### src/rtl/mont_mul_scheduler.sv
`default_nettype none
// ============================================================================
// Module   : mont_mul_scheduler
// Purpose  : Shares one Montgomery multiplier core between NUM_REQ requesters.
//            Round-robin issue with a fixed 3-cycle issue rhythm, an in-order
//            tag FIFO of issued requester IDs, and result routing back to
//            the requester that owns each result.
// Revision : 1.0 - initial release
// ============================================================================
module mont_mul_scheduler #(
  parameter int NUM_REQ = 4,
  parameter int WIDTH   = 64,
  parameter int DEPTH   = 8
) (
  input  logic                     clk,
  input  logic                     rst,
  input  logic [NUM_REQ-1:0]       req_valid,
  input  logic [NUM_REQ*WIDTH-1:0] req_a,
  input  logic [NUM_REQ*WIDTH-1:0] req_b,
  output logic [NUM_REQ-1:0]       req_ready,
  output logic [NUM_REQ-1:0]       rsp_valid,
  output logic [WIDTH-1:0]         rsp_result,
  input  logic [NUM_REQ-1:0]       rsp_ready,
  output logic [WIDTH-1:0]         mm_a,
  output logic [WIDTH-1:0]         mm_b,
  output logic                     mm_taken,
  input  logic                     mm_ready_in,
  input  logic [WIDTH-1:0]         mm_result,
  input  logic                     mm_ready_out,
  output logic                     mm_given,
  output logic [$clog2(DEPTH):0]   inflight,
  output logic                     err
);

  localparam int               c_IDW  = $clog2(NUM_REQ);
  localparam int               c_AW   = $clog2(DEPTH);
  localparam logic [c_AW:0]    c_FULL = (c_AW + 1)'(DEPTH);

  typedef enum logic [1:0] {
    ISS_IDLE  = 2'd0,
    ISS_PULSE = 2'd1,
    ISS_GAP   = 2'd2
  } iss_state_t;

  typedef enum logic [1:0] {
    RSP_IDLE = 2'd0,
    RSP_GIVE = 2'd1,
    RSP_HOLD = 2'd2
  } rsp_state_t;

  iss_state_t         r_iss_state, w_iss_next;
  rsp_state_t         r_rsp_state, w_rsp_next;
  logic [c_IDW-1:0]   r_rr;
  logic [c_IDW-1:0]   r_tag_mem [DEPTH];
  logic [c_AW-1:0]    r_wr, r_rd;
  logic [c_AW:0]      r_count;
  logic [c_IDW-1:0]   r_rsp_tag;

  logic               w_any;
  logic [c_IDW-1:0]   w_grant, w_cand;
  logic [NUM_REQ-1:0] w_grant_oh, w_tag_oh;
  logic               w_full, w_empty;
  logic               w_push, w_pop, w_rsp_done, w_err_set;

  assign w_full   = (r_count == c_FULL);
  assign w_empty  = (r_count == '0);
  assign inflight = r_count;

  // Round-robin pick: scan downward so the lowest offset from r_rr wins.
  always_comb begin
    w_any      = 1'b0;
    w_grant    = '0;
    w_cand     = '0;
    w_grant_oh = '0;
    for (int k = NUM_REQ - 1; k >= 0; k--) begin
      w_cand = c_IDW'((int'(r_rr) + k) % NUM_REQ);
      if (req_valid[w_cand]) begin
        w_any   = 1'b1;
        w_grant = w_cand;
      end
    end
    w_grant_oh[w_grant] = 1'b1;
  end

  // Issue FSM next state: arbitrate only from IDLE, then PULSE and GAP.
  always_comb begin
    w_iss_next = r_iss_state;
    w_push     = 1'b0;
    case (r_iss_state)
      ISS_IDLE: begin
        if (mm_ready_in && w_any && !w_full) begin
          w_iss_next = ISS_PULSE;
          w_push     = 1'b1;
        end
      end
      ISS_PULSE: w_iss_next = ISS_GAP;
      ISS_GAP:   w_iss_next = ISS_IDLE;
      default:   w_iss_next = ISS_IDLE;
    endcase
  end

  // Response FSM next state: take a result only when idle and a tag exists.
  always_comb begin
    w_rsp_next = r_rsp_state;
    w_pop      = 1'b0;
    w_rsp_done = 1'b0;
    w_err_set  = 1'b0;
    w_tag_oh   = '0;
    w_tag_oh[r_rsp_tag] = 1'b1;
    case (r_rsp_state)
      RSP_IDLE: begin
        if (mm_ready_out) begin
          if (!w_empty) begin
            w_rsp_next = RSP_GIVE;
            w_pop      = 1'b1;
          end else begin
            w_err_set  = 1'b1;
          end
        end
      end
      RSP_GIVE: w_rsp_next = RSP_HOLD;
      RSP_HOLD: begin
        if (rsp_ready[r_rsp_tag]) begin
          w_rsp_next = RSP_IDLE;
          w_rsp_done = 1'b1;
        end
      end
      default: w_rsp_next = RSP_IDLE;
    endcase
  end

  // State registers for both FSMs.
  always_ff @(posedge clk) begin
    if (rst) begin
      r_iss_state <= ISS_IDLE;
      r_rsp_state <= RSP_IDLE;
    end else begin
      r_iss_state <= w_iss_next;
      r_rsp_state <= w_rsp_next;
    end
  end

  // Issue datapath: capture granted operands, pulse handshakes, advance RR.
  always_ff @(posedge clk) begin
    if (rst) begin
      mm_a      <= '0;
      mm_b      <= '0;
      mm_taken  <= 1'b0;
      req_ready <= '0;
      r_rr      <= '0;
    end else begin
      mm_taken  <= w_push;
      req_ready <= w_push ? w_grant_oh : '0;
      if (w_push) begin
        mm_a <= req_a[int'(w_grant)*WIDTH +: WIDTH];
        mm_b <= req_b[int'(w_grant)*WIDTH +: WIDTH];
        r_rr <= (w_grant == c_IDW'(NUM_REQ - 1)) ? '0 : w_grant + 1'b1;
      end
    end
  end

  // Tag storage; pointers alone define validity so no reset is needed here.
  always_ff @(posedge clk) begin
    if (w_push) begin
      r_tag_mem[r_wr] <= w_grant;
    end
  end

  // Tag FIFO pointers and occupancy; simultaneous push/pop leaves count as is.
  always_ff @(posedge clk) begin
    if (rst) begin
      r_wr    <= '0;
      r_rd    <= '0;
      r_count <= '0;
    end else begin
      if (w_push) r_wr <= r_wr + 1'b1;
      if (w_pop)  r_rd <= r_rd + 1'b1;
      case ({w_push, w_pop})
        2'b10:   r_count <= r_count + 1'b1;
        2'b01:   r_count <= r_count - 1'b1;
        default: r_count <= r_count;
      endcase
    end
  end

  // Response datapath: latch result and owner, present it, sticky error.
  always_ff @(posedge clk) begin
    if (rst) begin
      rsp_result <= '0;
      rsp_valid  <= '0;
      mm_given   <= 1'b0;
      r_rsp_tag  <= '0;
      err        <= 1'b0;
    end else begin
      mm_given <= w_pop;
      if (w_pop) begin
        rsp_result <= mm_result;
        r_rsp_tag  <= r_tag_mem[r_rd];
      end
      if (r_rsp_state == RSP_GIVE) begin
        rsp_valid <= w_tag_oh;
      end else if (w_rsp_done) begin
        rsp_valid <= '0;
      end
      if (w_err_set) begin
        err <= 1'b1;
      end
    end
  end

endmodule
`default_nettype wire
### config.mk
export PLATFORM = asap7
export DESIGN_NAME = mont_mul_scheduler
export DESIGN_NICKNAME = d
export VERILOG_FILES = /design/src/rtl/mont_mul_scheduler.sv
export SDC_FILE = /design/constraint.sdc
export NUM_CORES = 1
export LEC_CHECK = 0
export ABC_AREA = 1
export BUFFER_PORTS_ARGS = -buffer_cell BUFx2_ASAP7_75t_R
export CORE_AREA = 1 1 26.3 26.5
export CORNER = TC
export CTS_CLUSTER_DIAMETER = 40
export DETAILED_ROUTE_END_ITERATION = 10
export DIE_AREA = 0 0 27.3 27.5
export GPL_TIMING_DRIVEN = 0
export PLACE_DENSITY = 0.72
export SLEW_MARGIN = 20
export SYNTH_ARGS = -nofsm -noshare
export SYNTH_HDL_FRONTEND = slang
export SYNTH_SLANG_ARGS = --single-unit
### constraint.sdc
# times in ps, capacitances in fF
create_clock -name clk -period 340 [get_ports clk]
set_input_delay 68 -clock clk [delete_from_list [all_inputs] [get_ports clk]]
set_output_delay 68 -clock clk [all_outputs]
set_load 1 [all_outputs]
==> flow_metrics.tcl, run 1 <==
set metrics [dict create \
    maxSlewViolCount 0 \
    skew_ps 7.097 \
    cp_max_fo 10 \
    vdd_drop_max_v 0.006175 \
    crit_slowest_cell "DFFHQNx1" \
    failed_checks "negative setup slack" \
    initial_core_util_pct 41.09 \
    avgSynthCellArea_um2 0.1211 \
    detail-route-antenna-nets 0 \
    die_w_um 27.30 \
    gp_congestion 0.6533 \
    fin_nets 3631 \
    cpPeakStageDelay_ps 68 \
    insertion_delay_ps 85 \
    grt_overflow 0 \
    cts_root_buf "BUFx8" \
    hold_path_class "input port to flip-flop" \
    grt_pass1_vias 23450 \
    die-area_um2 750.8 \
    coreArea_um2 641.4 \
    synth_cells 2176 \
    fin_crit_ps 380.9 \
    fin_tns_setup_ps -4101 \
    crit_arrival_ps 451 \
    max-cap-violations 0 \
    p_int_mw 4.159 \
    cts-htree-levels 1 \
    finalWirelength_um 9855 \
    r2r_start "r_rr[0]$_SDFFE_PP0P_" \
    synth_seq_cells 237 \
    rows 94 \
    final_cell_mix "BUFx2, AOI21x1, INVx1" \
    ios 795 \
    p_leak_nw 318.4 \
    p_comb_share_pct 70.8 \
    synth_cell_types 27 \
    synth_top_cell_by_area "DFFHQNx1" \
    dr.pass1.iters 4 \
    critPathRequiredTime_ps 410 \
    netlist_top_cells_area "DFFHQNx1, AOI21x1, NAND3x1, OAI21x1, OA21x2" \
    setup_violations 144 \
    status "finished, violations left" \
    r2r_end "mm_a[17]$_SDFFE_PP0P_" \
    post-route-period-util_pct 112.0 \
    fillers 3389 \
    hold_end "rsp_result[7]$_SDFFE_PP0P_" \
    end_kind "flip-flop" \
    grt_pass1_wl_um 13860 \
    path_clk_slew_ps 17 \
    final_util_pct 55.73 \
    hpwl_um 8113 \
    max_freq_mhz 2626 \
    clock_sinks 237 \
    setup_ws_ps -40.86 \
    fin_cells 3288 \
    r2r_slack_ps -41 \
    hold_viol 0 \
    power_frac_seq_pct 18.8 \
    cellPowerDensity_nw_per_um2 21880 \
    grtUsageTotal_pct 15.05 \
    cts_buffers 16 \
    drt_iter0_markers 296 \
    drive_above_1_share_pct 42.53 \
    crit_type "flip-flop to flip-flop" \
    clk_path_buf_depth 3 \
    drc 0 \
    grt.m2_usage_pct 32.19 \
    clkPwrFrac_pct 10.3 \
    sw_frac_of_total_pct 46.82 \
    yosysSeqAreaShare_pct 26.22 \
    maxSlewHeadroom_pct 72.73 \
    critPathLaunchType "flip-flop" \
    worst_slew_pin_slew_ps 87.26 \
    r2r.worst_path.cells 13 \
    diodes 0 \
    placed_cells 3205 \
    area_growth_pct 35.62 \
    grt_max_degree 23 \
    synth_area_um2 263.6 \
    busiest_layer "M2" \
    cts_tree "done" \
    yosysWarnings 1 \
    grt.m3_usage_pct 28.18 \
    via_count 24410 \
    io_buffers 793 \
    fp.dieH_um 27.50 \
    hp-start "mm_result[7]" \
    crit_chain "BUFx6f > XOR2x2 > NOR2x1 > NOR2x1 > AOI21x1 > NAND2x2 > BUFx3 > BUFx6f > BUFx6f > NAND3x1 > AOI21x1 > NOR2x1 > AOI21x1" \
    whs_ps 5.731 \
    p_sw_mw 3.661 \
    avgViaCountPerCell 7.422 \
    wire_per_inst_um 2.997 \
    layout_commonest_cell "BUFx2" \
    synth_fp_nets 2765 \
    holdPathStages 2 \
    rsz0062_at_grt "yes" \
    grt_util_m4_pct 7.212 \
    synth_top_cell_area_share_pct 26.22 \
]
## metal layers
layer | wire length [um] | vias up
M1 | - | 9011
M2 | 3188 | 12760
M3 | 4346 | 2082
M4 | 1510 | 546
M5 | 804 | 6
M6 | 5 | 4
M7 | 0 | -
## cells by family after synthesis
group | Yosys count | synth area share [%]
AOI/OAI and AO/OA | 958 | 39.98
and+or+nand+nor | 490 | 22.76
buffers and inverters | 488 | 10.83
DFF | 237 | 26.22
xor gates and xnor gates | 2 | 0.1272
adders and majority gates | 1 | 0.07745
## area by class of cell
class | instances | area [um^2] | share of cell area, %
plain buffers | 203 | 26.70 | 7.469
clock buffers | 28 | 7.932 | 2.219
repair inverters | 1 | 0.1458 | 0.04079
repair buffers | 847 | 65.80 | 18.41
multi-input cells | 1451 | 168.2 | 47.06
well taps | 236 | 6.882 | 1.925
inverters | 285 | 12.67 | 3.545
flip-flops and latches | 237 | 69.11 | 19.33
## worst max path at each step
| stage | from | endpoint | slack, ps | cells after the start |
|---|---|---|---|---|
| 5_1_grt | r_rr[0]$_SDFFE_PP0P_ | mm_b[3]$_SDFFE_PP0P_ | -49 | 14 |
| 3_3_place_gp | r_rr[0]$_SDFFE_PP0P_ | mm_b[12]$_SDFFE_PP0P_ | -71 | 12 |
| 6_report | r_rr[0]$_SDFFE_PP0P_ | mm_a[17]$_SDFFE_PP0P_ | -41 | 13 |
| 2_1_floorplan | r_rr[0]$_SDFFE_PP0P_ | r_rr[1]$_SDFFE_PP0P_ | -9 | 10 |
| 3_5_place_dp | r_rr[0]$_SDFFE_PP0P_ | mm_b[13]$_SDFFE_PP0P_ | -76 | 12 |
| 4_1_cts | r_rr[0]$_SDFFE_PP0P_ | mm_b[3]$_SDFFE_PP0P_ | -34 | 13 |
## registers in the layout, indices dropped and copies added, names as in the netlist, 3 cells and up
register / cells
r_wr: 3
req_ready: 4
mm_b: 64
rsp_result: 64
inflight: 4
r_tag_mem: 16
mm_a: 64
rsp_valid: 4
r_rd: 3
## power groups by stage
stage	Clock [mW]	Combinational (mW)	Sequential (mW)
CTS	0.813	5.25	1.47
finish	0.809	5.54	1.47
detailed placement	0	4.83	1.50
global placement	0	4.78	1.50
floorplan	0	3.83	1.48
global route	0.837	5.75	1.48
## repair_timing
action,4_1_cts,5_1_grt
gates resized for setup,176,105
pin swaps,19,50
hold buffers,0,2
hold endpoints to repair,0,2
cloned,8,15
setup buffers,19,11
endpoints found under the setup margin,170,154
## worst max-delay path, delay by kind of cell, from the launching register on
kind	cells	cell delay [ps]
simple gates	5	91
xor+xnor	1	38
compound gates	3	60
buf+inv	4	98
flops	1	68
## through the flow
stage	worst slack, ps	area, um^2	total power, mW
3_3_place_gp	-70.96	330.6	6.280
5_1_grt	-49.27	357.4	8.067
2_1_floorplan	-9.330	265.9	5.313
3_5_place_dp	-75.67	330.6	6.335
4_1_cts	-34.11	349.1	7.539
6_report	-40.86	357.4	7.820
## synth_stat cells, drive strengths merged
master,number
NAND3,230
BUF,203
OAI21,252
NAND2,56
FA,1
AOI211,10
AO21,159
XNOR2,1
OR3,7
AOI22,1
XOR2,1
AOI21,374
AO32,2
AND2,20
AND3,33
DFFHQN,237
INV,285
NOR2,144
OA21,160
No activity file was read; power rests on OpenSTA's default activity.
==> run 2, diff against run 1 <==
--- a/config.mk
+++ b/config.mk
@@ -14,7 +14,9 @@
 export DIE_AREA = 0 0 27.3 27.5
 export GPL_TIMING_DRIVEN = 0
 export PLACE_DENSITY = 0.72
+export RECOVER_POWER = 50
 export SLEW_MARGIN = 20
 export SYNTH_ARGS = -nofsm -noshare
 export SYNTH_HDL_FRONTEND = slang
 export SYNTH_SLANG_ARGS = --single-unit
+export TNS_END_PERCENT = 20
==> run 2 against run 1 <==
The run still ends with negative setup slack unresolved; fmax grew 0.44%; worst setup slack gained 1.7 ps; die area is the same; total power shrank 6.0%; clock skew grew 0.063 ps.
==> flow_metrics.tcl, run 2 (same netlist as run 1, synthesis figures left out) <==
set metrics [dict create \
    fillers 3401 \
    setup_violations 141 \
    top_regs "mm_a x64, mm_b x64, rsp_result x64" \
    clkPwrFrac_pct 9.5 \
    initial_core_util_pct 41.09 \
    placed_area_um2 330.5 \
    max_freq_mhz 2637 \
    clock_sinks 237 \
    diodes 0 \
    failed_checks "negative setup slack" \
    coreArea_um2 641.4 \
    p_int_mw 3.811 \
    drt_iter0_markers 281 \
    drc 0 \
    wl_m4_um 1490 \
    max-cap-violations 0 \
    final_cell_mix "BUFx2, AOI21x1, INVx1" \
    layout_commonest_cell "BUFx2" \
    crit_type "flip-flop to flip-flop" \
    p_leak_nw 297.0 \
    p_sw_mw 3.542 \
    sw_frac_of_total_pct 48.17 \
    p_comb_share_pct 70.5 \
    cellPowerDensity_nw_per_um2 21270 \
    hold_viol 0 \
    insertion_delay_ps 85 \
    end_kind "flip-flop" \
    grt_pass1_wl_um 13800 \
    cts_root_buf "BUFx8" \
    avgViaCountPerCell 7.352 \
    cts_buffers 16 \
    detail-route-antenna-nets 0 \
    die-area_um2 750.8 \
    wl_m2_um 3090 \
    path_clk_slew_ps 18 \
    gp_congestion 0.6565 \
    grt_max_degree 23 \
    rows 94 \
    io_buffers 793 \
    fp.dieH_um 27.50 \
    crit_chain "BUFx6f > XNOR2x1 > NOR2x1 > NOR2x1 > AOI21x1 > NOR2x2 > BUFx6f > BUFx4f > OAI21x1 > AOI21x1 > NOR2x1 > AOI21x1" \
    setup_ws_ps -39.21 \
    crit_arrival_ps 447 \
    power_frac_seq_pct 20.0 \
    critPathTopFamily "buffers and inverters" \
    crit_slowest_cell "DFFHQNx1" \
    maxSlewHeadroom_pct 71.24 \
    hpwl_um 8135 \
    dp_slack_ps -76.61 \
    status "finished, violations left" \
    grt_pass1_vias 23240 \
    post-route-period-util_pct 111.5 \
    fin_tns_setup_ps -4265 \
    fin_crit_ps 379.2 \
    grt_overflow 0 \
    cp_max_fo 10 \
    cts_tree "done" \
    final_area_um2 345.6 \
    dr.pass1.iters 3 \
    hold_path_class "input port to flip-flop" \
    fin_nets 3598 \
    worst_slew_pin_slew_ps 92.04 \
    finalWirelength_um 9619 \
    ios 795 \
    grtUsageTotal_pct 15.01 \
    route.m3.wl_um 4313 \
    critPathLaunchType "flip-flop" \
    holdBufCountCts 0 \
    cts-htree-levels 1 \
    vdd_drop_max_v 0.006566 \
    drive_above_1_share_pct 41.02 \
    die_w_um 27.30 \
    seqCellArea_um2 69.11 \
    multi_input_comb_area_um2 166.0 \
    cpPeakStageDelay_ps 69 \
    wire_per_inst_um 2.956 \
    skew_ps 7.159 \
    maxSlewViolCount 0 \
    area_growth_pct 31.14 \
    clk_path_buf_depth 3 \
    critPathRequiredTime_ps 408 \
    rsz0062_at_grt "yes" \
    crit_buf_inv 3 \
    via_count 23930 \
]
## run 2: path summary, 6_finish.rpt
kind / start / end / slack, ps / cells past startpoint
worst max-delay path: r_rr[0]$_SDFFE_PP0P_ / mm_a[58]$_SDFFE_PP0P_ / -39 / 12
worst max register to register: r_rr[0]$_SDFFE_PP0P_ / mm_a[58]$_SDFFE_PP0P_ / -39 / 12
worst min-delay path: mm_result[38] / rsp_result[38]$_SDFFE_PP0P_ / 5 / 2
worst min register to register: r_tag_mem[2][1]$_DFFE_PP_ / r_tag_mem[2][1]$_DFFE_PP_ / 52 / 1
## run 2: power by group through the flow
stage | sequential [mW] | combinational (mW) | clock [mW]
2_1_floorplan | 1.48 | 3.83 | 0
3_3_place_gp | 1.50 | 4.76 | 0
3_5_place_dp | 1.50 | 4.82 | 0
4_1_cts | 1.47 | 5.12 | 0.703
5_1_grt | 1.48 | 5.40 | 0.729
6_report | 1.47 | 5.19 | 0.699
## run 2: per-layer routing
layer | up-vias | part of all wire, % | global-route usage [%]
M1 | 8953 | - | -
M2 | 12550 | 32 | 30.99
M3 | 1895 | 45 | 29.00
M4 | 520 | 15 | 7.951
M5 | 4 | 7.5 | 6.019
M6 | 0 | 0 | 0
M7 | - | 0 | 0
## run 2: timing repair
item                       CTS  global route
gates cloned                 4             0
setup endpoints to repair  151           184
setup buffers               17             1
resized for setup          128            39
pin swaps                   10             5
## run 2: stage by stage
stage | instances | utilization [%] | hold WS [ps] | power, mW
2_1_floorplan | 2176 | - | 49.50 | 5.308
3_3_place_gp | 3205 | 51.53 | 51.27 | 6.260
3_5_place_dp | 3205 | 51.53 | 51.96 | 6.315
4_1_cts | 3253 | 53.61 | 1.292 | 7.290
5_1_grt | 3254 | 53.89 | 0.1624 | 7.612
6_report | 3254 | 53.89 | 4.983 | 7.353
## run 2: final cells by class
| type | count | share of cell area (%) |
|---|---|---|
| multi-input combinational | 1451 | 48.04 |
| clock buffer | 22 | 1.713 |
| tap | 236 | 1.991 |
| timing repair buffer | 815 | 17.45 |
| buffer | 203 | 7.011 |
| clock inverter | 5 | 0.1687 |
| inverter | 285 | 3.636 |
| sequential | 237 | 19.99 |
==> run 3, diff against run 2 <==
--- a/config.mk
+++ b/config.mk
@@ -7,13 +7,13 @@
 export LEC_CHECK = 0
 export ABC_AREA = 1
 export BUFFER_PORTS_ARGS = -buffer_cell BUFx2_ASAP7_75t_R
-export CORE_AREA = 1 1 26.3 26.5
+export CORE_AREA = 1 1 26.5 26.7
 export CORNER = TC
 export CTS_CLUSTER_DIAMETER = 40
 export DETAILED_ROUTE_END_ITERATION = 10
-export DIE_AREA = 0 0 27.3 27.5
+export DIE_AREA = 0 0 27.5 27.7
 export GPL_TIMING_DRIVEN = 0
-export PLACE_DENSITY = 0.72
+export PLACE_DENSITY = 0.69
 export RECOVER_POWER = 50
 export SLEW_MARGIN = 20
 export SYNTH_ARGS = -nofsm -noshare
==> constraint.sdc (replaced) <==
# times in ps, capacitances in fF
create_clock -name clk -period 451 [get_ports clk]
set_input_delay 90.2 -clock clk [delete_from_list [all_inputs] [get_ports clk]]
set_output_delay 90.2 -clock clk [all_outputs]
set_load 1 [all_outputs]
==> run 3 against run 2 <==
The run now ends clean; non-clock buffer count shrank 22; clock skew grew 3.1 ps; sequential cell count is the same.
==> flow_metrics.tcl, run 3 (same netlist as run 1, synthesis figures left out) <==
set metrics [dict create \
    status "completed" \
    fin_nets 3576 \
    fin_tns_setup_ps 0 \
    gp_congestion 0.6374 \
    grtUsageTotal_pct 14.82 \
    holdPathStages 2 \
    crit_slowest_cell "DFFHQNx1" \
    cts-htree-levels 1 \
    post-cts-setup-buffers 0 \
    top_regs "mm_a x64, mm_b x64, rsp_result x64" \
    whs_ps 26.59 \
    skew_ps 10.22 \
    wire_per_inst_um 3.003 \
    rows 94 \
    diodes 0 \
    cp_max_fo 10 \
    sw_frac_of_total_pct 50.03 \
    via_count 23930 \
    max_freq_mhz 2319 \
    critPathLaunchType "flip-flop" \
    cellPowerDensity_nw_per_um2 15600 \
    r2r.worst_path.cells 12 \
    fillers 3499 \
    cts_resized 0 \
    hold_viol 0 \
    p_int_mw 2.608 \
    crit_buf_inv 4 \
    final_cell_mix "BUFx2, AOI21x1, INVx1" \
    p_leak_nw 273.7 \
    placed_area_um2 328.3 \
    hp-start "mm_result[13]" \
    rsz0062_at_grt "no" \
    hpwl_um 8246 \
    critPathLaunch "r_rr[0]$_SDFFE_PP0P_" \
    critPathTopFamily "buffers and inverters" \
    seqCellArea_um2 69.11 \
    cp.depth 12 \
    maxSlewViolCount 0 \
    grt_overflow 0 \
    die-area_um2 761.8 \
    vdd_drop_max_v 0.004317 \
    drc 0 \
    max-cap-violations 0 \
    clk_path_buf_depth 3 \
    fp.dieH_um 27.70 \
    hold_path_class "input port to flip-flop" \
    area_growth_pct 26.99 \
    power_mw 5.220 \
    setup_violations 0 \
    die_w_um 27.50 \
    grt_pass1_wl_um 13890 \
    finalWirelength_um 9699 \
    critPathRequiredTime_ps 520 \
    io_buffers 793 \
    drt_iter0_markers 389 \
    maxSlewHeadroom_pct 62.40 \
    r2r_slack_ps 20 \
    r2r_start "r_rr[0]$_SDFFE_PP0P_" \
    coreArea_um2 645.5 \
    power_frac_seq_pct 21.2 \
    p_sw_mw 2.612 \
    end_kind "flip-flop" \
    insertion_delay_ps 88 \
    crit_chain "BUFx6f > XNOR2x1 > NOR2x1 > NOR2x1 > NAND2x1 > AOI21x1 > INVx2 > BUFx2 > BUFx3 > AOI21x1 > NOR2x1 > AOI21x1" \
    p_comb_share_pct 68.7 \
    grt_max_degree 23 \
    fin_crit_ps 431.2 \
    holdBufCountCts 0 \
    multi_input_comb_area_um2 165.9 \
    avgViaCountPerCell 7.408 \
    crit_arrival_ps 500 \
    grt_pass1_vias 23240 \
    initial_core_util_pct 40.83 \
    cts_tree "done" \
    drive_above_1_share_pct 40.45 \
    crit_type "flip-flop to flip-flop" \
    detail-route-antenna-nets 0 \
    post-route-period-util_pct 95.62 \
    dr.pass1.iters 4 \
    layout_commonest_cell "BUFx2" \
    cpPeakStageDelay_ps 65 \
    cts_root_buf "BUFx8" \
    clkPwrFrac_pct 10.0 \
    path_clk_slew_ps 17 \
    worst_slew_pin_slew_ps 120.3 \
    ios 795 \
    final_area_um2 334.7 \
    cts_buffers 16 \
    clock_sinks 237 \
]
## run 3: cell count changes in the layout (fill, tap and decap cells not counted), moves of 8 or more
cell     change
BUFx12f     -22
BUFx3        +8
BUFx6f      -53
BUFx2       +69
BUFx4f      -29
## run 3: path summary, 6_finish.rpt
check,endpoint
setup reg to reg,mm_b[21]$_SDFFE_PP0P_
hold / removal,rsp_result[13]$_SDFFE_PP0P_
setup / recovery,mm_b[21]$_SDFFE_PP0P_
hold reg to reg,r_tag_mem[2][1]$_DFFE_PP_
## run 3: power by group through the flow
stage | Clock (mW) | Combinational [mW] | Sequential [mW]
floorplan | 0 | 2.82 | 1.12
global placement | 0 | 3.54 | 1.13
detailed placement | 0 | 3.57 | 1.13
CTS | 0.529 | 3.58 | 1.11
global route | 0.546 | 3.74 | 1.12
finish | 0.524 | 3.59 | 1.11
## run 3: final cells by class
| class | instances | area share, % |
|---|---|---|
| Multi-Input combinational cell | 1451 | 49.57 |
| Sequential cell | 237 | 20.65 |
| Timing Repair Buffer | 793 | 17.27 |
| Buffer | 203 | 4.792 |
| Inverter | 285 | 3.738 |
| Tap cell | 236 | 2.056 |
| Clock buffer | 22 | 1.847 |
| Clock inverter | 3 | 0.07841 |
## run 3: metrics by stage
| stage | instances | utilization (%) | setup slack (ps) |
|---|---|---|---|
| after floorplan | 2176 | - | 93.25 |
| after global placement | 3205 | 50.85 | -1.139 |
| after detailed placement | 3205 | 50.85 | -2.681 |
| after CTS | 3230 | 51.85 | 18.91 |
| after global routing | 3230 | 51.85 | 6.787 |
| final | 3230 | 51.85 | 19.75 |
## run 3: metal layers
metal / vias up / wire [um] / global-route usage, % / share of wire (%)
M1: 8908 / - / - / -
M2: 12490 / 3189 / 30.82 / 33
M3: 2001 / 4185 / 27.53 / 43
M4: 524 / 1475 / 7.870 / 15
M5: 6 / 848 / 6.972 / 8.7
M6: 0 / 0 / 0 / 0
M7: - / 0 / 0 / 0
